[config.mk]
export PLATFORM = ihp-sg13g2
export DESIGN_NAME = register_bank
export DESIGN_NICKNAME = d
export VERILOG_FILES = /design/src/rtl/register_bank.sv
export SDC_FILE = /design/constraint.sdc
export NUM_CORES = 1
export LEC_CHECK = 0
export BUFFER_PORTS_ARGS = -buffer_cell sg13g2_buf_2
export CORE_MARGIN = 24
export CORE_UTILIZATION = 63
export DETAILED_ROUTE_END_ITERATION = 7
export PLACE_DENSITY_LB_ADDON = 0.2
export SYNTH_ARGS = -nofsm -noshare
export SYNTH_HDL_FRONTEND = slang
export SYNTH_SLANG_ARGS = --single-unit
[constraint.sdc]
create_clock -name clk -period 5.5 [get_ports clk]
set_input_delay 0.825 -clock clk [delete_from_list [all_inputs] [get_ports clk]]
set_output_delay 0.825 -clock clk [all_outputs]
set_load 0.01 [all_outputs]
[src/rtl/register_bank.sv]
// Bank of general-purpose registers with a single-issue operation port.
// Single-cycle ops complete on the accept edge; shifts/rotates step one bit per cycle.
module register_bank #(
  parameter int unsigned DATA_WIDTH  = 16,
  parameter int unsigned REG_COUNT   = 8,
  parameter int unsigned ADDR_WIDTH  = $clog2(REG_COUNT),
  parameter int unsigned SHAMT_WIDTH = $clog2(DATA_WIDTH)
) (
  input  logic                   clk,
  input  logic                   rst,
  input  logic                   op_valid,
  output logic                   op_ready,
  input  logic [3:0]             op,
  input  logic [ADDR_WIDTH-1:0]  waddr,
  input  logic [DATA_WIDTH-1:0]  in,
  input  logic [SHAMT_WIDTH-1:0] shamt,
  input  logic                   sin,
  input  logic [ADDR_WIDTH-1:0]  raddr_a,
  input  logic [ADDR_WIDTH-1:0]  raddr_b,
  output logic [DATA_WIDTH-1:0]  out_a,
  output logic [DATA_WIDTH-1:0]  out_b,
  output logic                   done,
  output logic [3:0]             flags
);

  localparam int unsigned DW1 = DATA_WIDTH + 1;

  localparam logic [3:0] OP_NOP = 4'd0;
  localparam logic [3:0] OP_CLR = 4'd1;
  localparam logic [3:0] OP_LD  = 4'd2;
  localparam logic [3:0] OP_INC = 4'd3;
  localparam logic [3:0] OP_DEC = 4'd4;
  localparam logic [3:0] OP_SHR = 4'd5;
  localparam logic [3:0] OP_SHL = 4'd6;
  localparam logic [3:0] OP_ASR = 4'd7;
  localparam logic [3:0] OP_ROR = 4'd8;
  localparam logic [3:0] OP_ROL = 4'd9;

  localparam logic [0:0] ST_IDLE  = 1'b0;
  localparam logic [0:0] ST_SHIFT = 1'b1;

  localparam logic [DATA_WIDTH-1:0] SMAX = {1'b0, {(DATA_WIDTH-1){1'b1}}};
  localparam logic [DATA_WIDTH-1:0] SMIN = {1'b1, {(DATA_WIDTH-1){1'b0}}};

  logic [DATA_WIDTH-1:0]  regs [REG_COUNT];
  logic [0:0]             state, state_next;
  logic [SHAMT_WIDTH-1:0] cnt, cnt_next;
  logic [DATA_WIDTH-1:0]  shadow, shadow_next;
  logic [ADDR_WIDTH-1:0]  sh_addr, sh_addr_next;
  logic [3:0]             sh_op, sh_op_next;
  logic                   sh_sin, sh_sin_next;
  logic                   wr_en;
  logic [ADDR_WIDTH-1:0]  wr_addr;
  logic [DATA_WIDTH-1:0]  wr_data;
  logic [3:0]             flags_next;
  logic                   done_next;
  logic                   ready_next;
  logic                   accept;
  logic [DATA_WIDTH-1:0]  cur;
  logic [DATA_WIDTH-1:0]  step_val;
  logic                   step_out;

  // One shift/rotate step: returns {bit shifted out, new value}.
  function automatic logic [DW1-1:0] shift1(input logic [3:0] code,
                                            input logic [DATA_WIDTH-1:0] v,
                                            input logic fill);
    case (code)
      OP_SHR:  shift1 = {v[0], fill, v[DATA_WIDTH-1:1]};
      OP_SHL:  shift1 = {v[DATA_WIDTH-1], v[DATA_WIDTH-2:0], fill};
      OP_ASR:  shift1 = {v[0], v[DATA_WIDTH-1], v[DATA_WIDTH-1:1]};
      OP_ROR:  shift1 = {v[0], v[0], v[DATA_WIDTH-1:1]};
      OP_ROL:  shift1 = {v[DATA_WIDTH-1], v[DATA_WIDTH-2:0], v[DATA_WIDTH-1]};
      default: shift1 = {1'b0, v};
    endcase
  endfunction

  assign out_a = regs[raddr_a];
  assign out_b = regs[raddr_b];

  // Next-state, register write and flag computation
  always_comb begin
    state_next   = state;
    cnt_next     = cnt;
    shadow_next  = shadow;
    sh_addr_next = sh_addr;
    sh_op_next   = sh_op;
    sh_sin_next  = sh_sin;
    wr_en        = 1'b0;
    wr_addr      = waddr;
    wr_data      = '0;
    flags_next   = flags;
    done_next    = 1'b0;
    accept       = op_valid && op_ready;
    cur          = regs[waddr];
    {step_out, step_val} = shift1(sh_op, shadow, sh_sin);

    case (state)
      ST_IDLE: begin
        if (accept) begin
          done_next = 1'b1;
          case (op)
            OP_CLR: begin
              wr_en      = 1'b1;
              wr_data    = '0;
              flags_next = 4'b1000;
            end
            OP_LD: begin
              wr_en      = 1'b1;
              wr_data    = in;
              flags_next = {in == '0, in[DATA_WIDTH-1], 2'b00};
            end
            OP_INC: begin
              wr_en      = 1'b1;
              wr_data    = cur + DATA_WIDTH'(1);
              flags_next = {wr_data == '0, wr_data[DATA_WIDTH-1], &cur, cur == SMAX};
            end
            OP_DEC: begin
              wr_en      = 1'b1;
              wr_data    = cur - DATA_WIDTH'(1);
              flags_next = {wr_data == '0, wr_data[DATA_WIDTH-1], cur == '0, cur == SMIN};
            end
            OP_SHR, OP_SHL, OP_ASR, OP_ROR, OP_ROL: begin
              if (shamt == '0) begin
                wr_en      = 1'b1;
                wr_data    = cur;
                flags_next = {cur == '0, cur[DATA_WIDTH-1], 2'b00};
              end else begin
                done_next    = 1'b0;
                state_next   = ST_SHIFT;
                cnt_next     = shamt;
                shadow_next  = cur;
                sh_addr_next = waddr;
                sh_op_next   = op;
                sh_sin_next  = sin;
              end
            end
            default: ;
          endcase
        end
      end
      ST_SHIFT: begin
        shadow_next = step_val;
        cnt_next    = cnt - SHAMT_WIDTH'(1);
        if (cnt == SHAMT_WIDTH'(1)) begin
          wr_en      = 1'b1;
          wr_addr    = sh_addr;
          wr_data    = step_val;
          flags_next = {step_val == '0, step_val[DATA_WIDTH-1], step_out, 1'b0};
          done_next  = 1'b1;
          state_next = ST_IDLE;
        end
      end
      default: state_next = ST_IDLE;
    endcase

    ready_next = (state_next == ST_IDLE);
  end

  // State and register array; reset aborts any shift in progress
  always_ff @(posedge clk) begin
    if (rst) begin
      for (int unsigned i = 0; i < REG_COUNT; i++) regs[i] <= '0;
      state    <= ST_IDLE;
      cnt      <= '0;
      shadow   <= '0;
      sh_addr  <= '0;
      sh_op    <= OP_NOP;
      sh_sin   <= 1'b0;
      flags    <= 4'b0000;
      done     <= 1'b0;
      op_ready <= 1'b1;
    end else begin
      if (wr_en) regs[wr_addr] <= wr_data;
      state    <= state_next;
      cnt      <= cnt_next;
      shadow   <= shadow_next;
      sh_addr  <= sh_addr_next;
      sh_op    <= sh_op_next;
      sh_sin   <= sh_sin_next;
      flags    <= flags_next;
      done     <= done_next;
      op_ready <= ready_next;
    end
  end

endmodule

==> reports/qor.yml, run 1 <==
drv_fanout: 1
setup_violations: 0
synthSimpleGateAreaFrac: 0.179
dp_slack_ps: 1930
syn_area_per_cell_um2: 17.7
synth_ff_type: "dfrbpq_1"
synthXorXnorAreaFrac: 0.00538
cp_slowest_cell: "a221oi_1"
post_cts_resized: 0
initial_core_util: 0.643
ir_worst_vdd_uv: 3910
yosysWarnings: 1
grt_pass1_wl_mm: 77.1
leakage_nw: 707
wl_mm: 51.2
cts_tree: "done"
viasPerCell: 7.20
cp.required_ps: 5720
wl_metal3_mm: 22.1
overflow: 0
drv_slew: 0
clockPowerShare: 0.408
clock-sinks: 163
port_buffers: 74
area_delta_synth_final_pct: 13.5
status: "finished with violations"
drcViolationCount: 0
grt_usage: 0.123
muxShareOfSynthArea: 0.276
synth_area_leader_cell: "dfrbpq_1"
wl_metal4_mm: 3.37
cp-end-kind: "flip-flop"
metal2_length_mm: 25.6
rsz0062_at_grt: "false"
syn_inst: 1221
maxCapViolCount: 0
period_minus_slack_ps: 3350
worst-path-max-fanout: 8
critical_path.cell_chain: "buf_2 > buf_1 > mux4_1 > mux2_1 > buf_1 > nand4_1 > or3_1 > nor3_1 > xor2_1 > a221oi_1 > o21ai_1"
dr.pass1.iters: 5
h-tree-depth: 5
worstHoldPathType: "flip-flop to flip-flop"
skew_ps: 8.83
cts_hold_buf: 0
syn-cell-area_um2: 21600
pwr-share-comb: 0.076
nets: 1512
crit_arrival_ps: 3570
core_um2: 33500
internal_power_mw: 2.60
synthTopCellsByArea: "dfrbpq_1, mux4_1, mux2_1"
initialDrtViolationCount: 773
worst_pin_slew_ps: 653
post-synth-top-count-cell: "dfrbpq_1"
cts_setup_buffers: 0
cts_root_buf: "buf_8"
clk_path_buf_depth: 3
start_kind: "input pin"
fin_setup_tns_ps: 0
yosysUniqueCellTypes: 39
slowest_delay_ps: 560
cts.clk_slew.worst_paths_ps: 30
synth_comb_area_leader: "multiplexers"
relSlewSlack: 0.739
antenna_found_initial: 0
finalCritPeriodShare: 0.610
grt_max_degree: 17
io-pin-count: 75
clkLatencyLatePin_ps: 380
critPathBufInv: 3
p_per_area_nw_per_um2: 128
gp_congestion: 0.512
grt_pass1_vias: 10300
rows: 48
antennaDiodeCount: 0
critPathTopFamily: "simple AND/OR/NAND/NOR gates"
tap_cells: 0
power_frac_seq: 0.516
drt-wirelength-per-cell_um: 34.7
die-area_um2: 54300
drive_gt1_frac: 0.0901
path_class: "input pin to flip-flop"
dp_hpwl_mm: 38.4
synth_common_cells: "dfrbpq_1, mux2_1, buf_1, o21ai_1, nand2_1"
ys_seq_area_frac: 0.370
failed_checks: "fanout limit"
die-height_um: 233
netSwitchingPower_mw: 0.544
vias: 10600
hold_viol_final: 0
ant_nets: 0
synth_top_cell_area_share: 0.370
synth-seq-cells: 163
fin_ws_ps: 2150
cts_buffers: 49
clock.fmax_ghz: 0.298
power_mw: 3.14
synth_compound_area_frac: 0.102
crit_top_cell: "buf_1"
die_x_um: 233
sw_frac_of_total: 0.173
highest-signal-layer: "Metal5"
==> power groups by stage <==
| stage | Sequential, mW | Combinational [mW] | Clock, mW |
|---|---|---|---|
| 2_1_floorplan | 1.63 | 0.187 | 0 |
| 3_3_place_gp | 1.64 | 0.228 | 0 |
| 3_5_place_dp | 1.64 | 0.231 | 0 |
| 4_1_cts | 1.62 | 0.232 | 1.28 |
| 5_1_grt | 1.62 | 0.253 | 1.34 |
| 6_report | 1.62 | 0.238 | 1.28 |
==> path summary, 6_finish.rpt <==
path	startpoint	to	slack, ps	cells past startpoint
worst max-delay path	waddr[2]	regs[3][14]$_SDFFCE_PN0P_	2150	11
worst min register to register	sh_op[2]$_SDFFE_PP0P_	sh_op[2]$_SDFFE_PP0P_	310	2
worst min-delay path	sh_op[2]$_SDFFE_PP0P_	sh_op[2]$_SDFFE_PP0P_	310	2
worst max register to register	regs[6][2]$_SDFFCE_PN0P_	regs[3][14]$_SDFFCE_PN0P_	2890	9
==> metrics by stage <==
step | cells | hold WS [ps] | area [um2] | util
after floorplan | 1383 | 285 | 22700 | -
after global placement | 1424 | 301 | 23000 | 0.685
after detailed placement | 1424 | 307 | 23000 | 0.685
after CTS | 1476 | 314 | 24500 | 0.730
after global routing | 1476 | 332 | 24500 | 0.730
final | 1476 | 313 | 24500 | 0.730
==> cell type report <==
| cell class | count | area [um2] |
|---|---|---|
| fill | 1500 | 9050 |
| tie | 163 | 1180 |
| inverter | 21 | 118 |
| sequential | 163 | 7990 |
| clock buffer | 49 | 1500 |
| clock inverter | 3 | 16.3 |
| multi-input combinational | 885 | 12100 |
| timing repair buffer | 192 | 1530 |
==> per-layer routing <==
metal   global-route usage  vias up
Metal1                   -     5052
Metal2               0.315     5013
Metal3               0.186      546
Metal4             0.00400       12
Metal5                   0        -
==> cells by family after synthesis <==
family | count (synthesis)
AO/OA/AOI/OAI | 223
XOR/XNOR | 8
buffers and inverters | 172
flip-flops | 163
multiplexers | 225
other | 1
AND/OR/NAND/NOR | 429
==> state kept, by name, summed over array words and instances (netlist names) <==
signal	cells
regs	128
shadow	16
cnt	4
flags	4
sh_op	4
sh_addr	3
done	1
op_ready	1
sh_sin	1
state	1
==> layout by cell type, fill, tap and decap left out, types with 3 or more instances in the layout <==
cell type and count:
dfrbpq_1 163, tiehi 163, mux2_1 130, buf_1 118
o21ai_1 115, nand2_1 95, mux4_1 94, nor2b_1 80
nand3_1 80, buf_2 74, a22oi_1 47, a21oi_1 43
nor2_1 38, buf_8 33, nor4_1 27, inv_1 22
nand2b_1 21, nor3_1 20, buf_16 16, or2_1 14
and2_1 13, nand4_1 12, a221oi_1 12, or3_1 7
or4_1 7, nand3b_1 6, xnor2_1 6, a21o_1 5
nor4_2 3
==> worst register-to-register path, delay by kind of cell, from the launching register on <==
family	cells	stage delay, ps
flip-flops	1	220
AO/OA/AOI/OAI	2	760
buffers and inverters	1	190
AND/OR/NAND/NOR	3	800
multiplexers	2	380
XOR/XNOR	1	90
Power figures use the tool's default switching activity.
==> run 2: changes to the inputs <==
--- a/config.mk
+++ b/config.mk
@@ -7,7 +7,7 @@
 export LEC_CHECK = 0
 export BUFFER_PORTS_ARGS = -buffer_cell sg13g2_buf_2
 export CORE_MARGIN = 24
-export CORE_UTILIZATION = 63
+export CORE_UTILIZATION = 62
 export DETAILED_ROUTE_END_ITERATION = 7
 export PLACE_DENSITY_LB_ADDON = 0.2
 export SYNTH_ARGS = -nofsm -noshare
==> constraint.sdc (replaced) <==
create_clock -name clk -period 3.22 [get_ports clk]
set_input_delay 0.483 -clock clk [delete_from_list [all_inputs] [get_ports clk]]
set_output_delay 0.483 -clock clk [all_outputs]
set_load 0.01 [all_outputs]
==> run 2 against run 1 <==
  * The run still ends with fanout limit unresolved
  * First-iteration DRC count increased by 4.8%
  * Clock skew decreased by 2.7 ps
  * Design area increased by 0.19%
  * Sequential share of layout area decreased by 0.060 points
  * Die area increased by 1.3%
  * Combinational power increased by 72%
  * Critical endpoint is now regs[7][10]$_SDFFCE_PN0P_
  * Largest power group unchanged
==> reports/qor.yml, run 2 (synthesis gave the netlist of run 1 again) <==
cts_tree: "done"
path_class: "input pin to flip-flop"
gp_congestion: 0.528  # +3.2%
finalCritPeriodShare: 0.818
nets: 1516  # +0.26%
clock-sinks: 163  # unchanged
ir_worst_vdd_uv: 3450  # -12%
cp.required_ps: 3460  # -2260 ps
vias: 10600  # -0.35%
critical_path.cell_chain: "buf_2 > buf_2 > buf_1 > mux4_1 > mux2_1 > or4_1 > nor3_1 > nand2b_1 > a221oi_1 > nand3b_1 > mux2_1"
drcViolationCount: 0  # unchanged
drive_gt1_frac: 0.0959  # +0.00584
area_delta_synth_final_pct: 13.7
setup_violations: 0  # unchanged
initial_core_util: 0.638  # -0.00497
drv_slew: 0  # unchanged
period_minus_slack_ps: 2630
maxCapViolCount: 0  # unchanged
failed_checks: "fanout limit"
holdPathStages: 3  # +1
status: "finished with violations"
dp_hpwl_mm: 38.1  # -0.86%
die_x_um: 235  # +0.64%
rr_worst_depth: 9  # unchanged
cts_hold_buf: 0  # unchanged
wl_metal4_mm: 3.37  # about the same
grt_pass1_wl_mm: 76.0  # -1.5%
tap_cells: 0  # unchanged
grt_use_metal2: 0.305  # -0.00964
place_inst: 1428  # +0.28%
rrSetupSlack_ps: 850  # -2040 ps
hp-start: "sin"
h-tree-depth: 5  # unchanged
min_to: "sh_sin$_SDFFE_PP0P_"
busiest_layer: "Metal2"
metal3_usage: 0.179  # -0.00717
drv_fanout: 1  # unchanged
worstHoldPathType: "input pin to flip-flop"
wl_metal3_mm: 21.4  # -2.9%
antennaDiodeCount: 0  # unchanged
fin_setup_tns_ps: 0  # unchanged
grtUsagemetal4: 0.00842  # +0.00442
grt_usage: 0.120  # -0.00318
metal2_length_mm: 25.6  # -0.22%
worst-path-max-fanout: 8  # unchanged
crit_arrival_ps: 2880  # -690 ps
grt_max_degree: 17  # unchanged
slowest_delay_ps: 400  # -160 ps
cts_root_buf: "buf_8"
largest-register: "regs"
cp-end-kind: "flip-flop"
skew_ps: 6.11  # -2.72 ps
dr.pass1.iters: 5  # unchanged
n_fill_cell: 1495  # -0.33%
ant_nets: 0  # unchanged
hold_ws_ps: 292  # -20.8 ps
clk_path_buf_depth: 3  # unchanged
antenna_found_initial: 0  # unchanged
hold_viol_final: 0  # unchanged
timing.rr.start: "regs[0][5]$_SDFFCE_PN0P_"
largest_reg_flops: 128  # unchanged
viasPerCell: 7.15  # -0.62%
post_cts_resized: 0  # unchanged
cts_setup_buffers: 0  # unchanged
initialDrtViolationCount: 810  # +4.8%
relSlewSlack: 0.748  # +0.00899
r2r_end: "regs[3][13]$_SDFFCE_PN0P_"
largestRegisters: "regs: 128 flops, shadow: 16 flops"
cp_slowest_cell: "nand3b_1"
leakage_nw: 728  # +2.9%
die-height_um: 235  # +0.64%
cts.clk_slew.worst_paths_ps: 20  # about the same
io-pin-count: 75  # unchanged
final_cells: 1480  # +0.27%
p_per_area_nw_per_um2: 218  # +70%
clkLatencyLatePin_ps: 370  # about the same
rsz0062_at_grt: "false"
core_um2: 33800  # +0.78%
clock.fmax_ghz: 0.380
grt_pass1_vias: 10200  # -0.39%
final_cell_mix: "dfrbpq_1, tiehi, mux2_1"
drt-wirelength-per-cell_um: 34.1  # -1.7%
die-area_um2: 55000  # +1.3%
start_kind: "input pin"
wl_mm: 50.4  # -1.5%
overflow: 0  # unchanged
worst_pin_slew_ps: 631  # -22.5 ps
cts_buffers: 49  # unchanged
rows: 48  # unchanged
port_buffers: 74  # unchanged
run 2: metrics by stage:
stage,area [um2],util,worst slack [ps],total power [mW]
floorplan,22700,-,1060,3.11
global placement,23000,0.681,366,3.19
detailed placement,23000,0.681,307,3.19
CTS,24500,0.726,673,5.34
global route,24500,0.726,498,5.46
finish,24500,0.726,587,5.34
run 2: metal layers:
layer	part of all wire	vias up
Metal4	0.067	6
Metal1	-	5066
Metal2	0.51	5045
Metal3	0.43	469
Metal5	0.00095	-
run 2: cell type report:
class,count,area (um2),share of cell area
Clock buffer,49,1500,0.0613
Clock inverter,3,16.3,0.000666
Inverter,21,118,0.00481
Multi-Input combinational cell,885,12100,0.495
Sequential cell,163,7990,0.326
Tie cell,163,1180,0.0482
Timing Repair Buffer,196,1570,0.0641
run 2: worst max-delay path, delay by kind of cell:
kind | cells | cell delay (ps)
and+or+nand+nor | 4 | 1020
muxes | 3 | 740
buffers and inverters | 3 | 540
AOI/OAI and AO/OA | 1 | 70
run 2: power by group:
group          total (mW)  internal, mW  switching (mW)
logic               0.410         0.199           0.212
clock network        2.16          1.48           0.687
registers            2.77          2.76         0.00815
run 2: how the worst max path moves through the flow:
stage | from | endpoint | slack (ps)
CTS | waddr[2] | regs[7][10]$_SDFFCE_PN0P_ | 670
finish | waddr[2] | regs[7][10]$_SDFFCE_PN0P_ | 590
global placement | waddr[2] | regs[6][13]$_SDFFCE_PN0P_ | 370
global route | waddr[2] | regs[3][13]$_SDFFCE_PN0P_ | 500
detailed placement | waddr[2] | regs[7][10]$_SDFFCE_PN0P_ | 310
floorplan | waddr[2] | regs[0][10]$_SDFFCE_PN0P_ | 1060
==> run 3: changes to the inputs <==
--- a/config.mk
+++ b/config.mk
@@ -7,7 +7,7 @@
 export LEC_CHECK = 0
 export BUFFER_PORTS_ARGS = -buffer_cell sg13g2_buf_2
 export CORE_MARGIN = 24
-export CORE_UTILIZATION = 62
+export CORE_UTILIZATION = 56
 export DETAILED_ROUTE_END_ITERATION = 7
 export PLACE_DENSITY_LB_ADDON = 0.2
 export SYNTH_ARGS = -nofsm -noshare
==> constraint.sdc (replaced) <==
create_clock -name clk -period 2.4 [get_ports clk]
set_input_delay 0.36 -clock clk [delete_from_list [all_inputs] [get_ports clk]]
set_output_delay 0.36 -clock clk [all_outputs]
set_load 0.01 [all_outputs]
==> run 3 against run 2 <==
  * The run still ends with fanout limit unresolved
  * Design area increased by 2.5%
  * Sequential share of layout area decreased by 0.79 points
  * Global-route usage decreased by 0.66 points
  * Power grew 35%
  * Worst hold slack got worse by 130 ps
  * Highest routed layer unchanged
==> reports/qor.yml, run 3 (synthesis gave the netlist of run 1 again) <==
wl_metal3_mm: 22.8  # +6.3%
worstHoldPathType: "input pin to flip-flop"
worst-path-max-fanout: 8  # unchanged
tap_cells: 0  # unchanged
place_inst: 1477  # +3.4%
overflow: 0  # unchanged
relSlewSlack: 0.813  # +0.0645
hold_viol_final: 0  # unchanged
gp_congestion: 0.508  # -3.8%
cts_hold_buf: 0  # unchanged
multi_input_area_um2: 12100  # unchanged
largestRegisters: "regs: 128 flops, shadow: 16 flops"
clock-sinks: 163  # unchanged
wl_mm: 51.1  # +1.4%
clkLatencyLatePin_ps: 380  # about the same
cts_buffers: 49  # unchanged
grt_pass1_vias: 10600  # +3.7%
die_x_um: 244  # +4.2%
die-area_um2: 59700  # +8.5%
area_delta_synth_final_pct: 16.5
dp_hpwl_mm: 39.2  # +2.9%
drive_gt1_frac: 0.118  # +0.0224
regArea_um2: 7990  # unchanged
vias: 10600  # -0.26%
cts_setup_buffers: 0  # unchanged
skew_ps: 9.59  # +3.48 ps
status: "finished with violations"
fin_setup_tns_ps: 0  # unchanged
n_fill_cell: 1801  # +20%
viasPerCell: 6.91  # -3.5%
crit_arrival_ps: 2350  # -530 ps
maxCapViolCount: 0  # unchanged
cp-end-kind: "flip-flop"
die-height_um: 244  # +4.2%
drt-wirelength-per-cell_um: 33.4  # -1.8%
io-pin-count: 75  # unchanged
port_buffers: 74  # unchanged
largest_reg_flops: 128  # unchanged
nets: 1565  # +3.2%
setup_violations: 0  # unchanged
cts_tree: "done"
final_cells: 1529  # +3.3%
worst_pin_slew_ps: 469  # -162 ps
initial_core_util: 0.571  # -0.0670
clk_path_buf_depth: 3  # unchanged
start_kind: "input pin"
metal2_length_mm: 25.9  # +1.2%
critical_path.cell_chain: "buf_2 > buf_2 > mux4_1 > mux2_1 > or4_1 > nor4_1 > nor2_1 > a221oi_1 > nand3b_1 > buf_1 > mux2_1"
antenna_found_initial: 0  # unchanged
finalCritPeriodShare: 0.872
leakage_nw: 945  # +30%
ir_worst_vdd_uv: 8490  # +150%
ant_nets: 0  # unchanged
largest-register: "regs"
hold_ws_ps: 164  # -128 ps
post_cts_resized: 0  # unchanged
rows: 51  # +6.3%
dr.pass1.iters: 5  # unchanged
grt_usage: 0.113  # -0.00662
clock.fmax_ghz: 0.478
grt_pass1_wl_mm: 77.3  # +1.8%
grt_max_degree: 17  # unchanged
path_class: "input pin to flip-flop"
period_minus_slack_ps: 2090
drv_slew: 0  # unchanged
cts.clk_slew.worst_paths_ps: 30  # about the same
cp_slowest_cell: "or4_1"
p_per_area_nw_per_um2: 287  # +32%
failed_checks: "fanout limit"
slowest_delay_ps: 320  # -80 ps
power_mw: 7.22  # +35%
antennaDiodeCount: 0  # unchanged
wl_metal4_mm: 2.47  # -27%
drcViolationCount: 0  # unchanged
h-tree-depth: 5  # unchanged
initialDrtViolationCount: 892  # +10%
drv_fanout: 1  # unchanged
core_um2: 37800  # +12%
rsz0062_at_grt: "false"
final_cell_mix: "dfrbpq_1, tiehi, mux2_1"
cp.required_ps: 2650  # -810 ps
cts_root_buf: "buf_8"
-- run 3: changes by cell type in the layout (fill, tap and decap cells not counted), sizes merged --
cell  delta
buf     +49
-- run 3: per-layer routing --
| metal | GRT usage | share of wire |
|---|---|---|
| Metal2 | 0.279 | 0.51 |
| Metal3 | 0.181 | 0.45 |
| Metal4 | 0.00206 | 0.048 |
| Metal5 | 0 | 0.00070 |
-- run 3: worst max-delay path: cells and delay by family --
family	cells	cell delay [ps]
AND/OR/NAND/NOR	4	770
AO/OA/AOI/OAI	1	150
multiplexers	3	590
buffers and inverters	3	460
-- run 3: worst paths after layout --
kind / slack, ps / end / cells past startpoint / start
worst max register to register: 370 / regs[4][14]$_SDFFCE_PN0P_ / 10 / regs[3][5]$_SDFFCE_PN0P_
worst max-delay path: 310 / regs[1][10]$_SDFFCE_PN0P_ / 11 / waddr[2]
worst min register to register: 310 / flags[2]$_SDFFE_PP0P_ / 2 / flags[2]$_SDFFE_PP0P_
worst min-delay path: 160 / sh_sin$_SDFFE_PP0P_ / 3 / sin
-- run 3: final cells by class --
cell class	instances	area share
Multi-Input combinational cell	885	0.483
Sequential cell	163	0.318
Timing Repair Buffer	245	0.0867
Clock buffer	49	0.0599
Tie cell	163	0.0471
Inverter	21	0.00469
Clock inverter	3	0.000650
-- run 3: per-stage QoR --
step,util,area (um2),setup slack [ps]
6_report,0.666,25100,306
5_1_grt,0.666,25100,193
4_1_cts,0.666,25100,360
3_5_place_dp,0.625,23600,-30.8
3_3_place_gp,0.625,23600,-25.2
2_1_floorplan,-,22700,366
-- run 3: power by group --
group          switching (mW)  internal [mW]  total (mW)
Combinational           0.287          0.281       0.569
Sequential             0.0111           3.70        3.72
Clock                   0.957           1.98        2.94
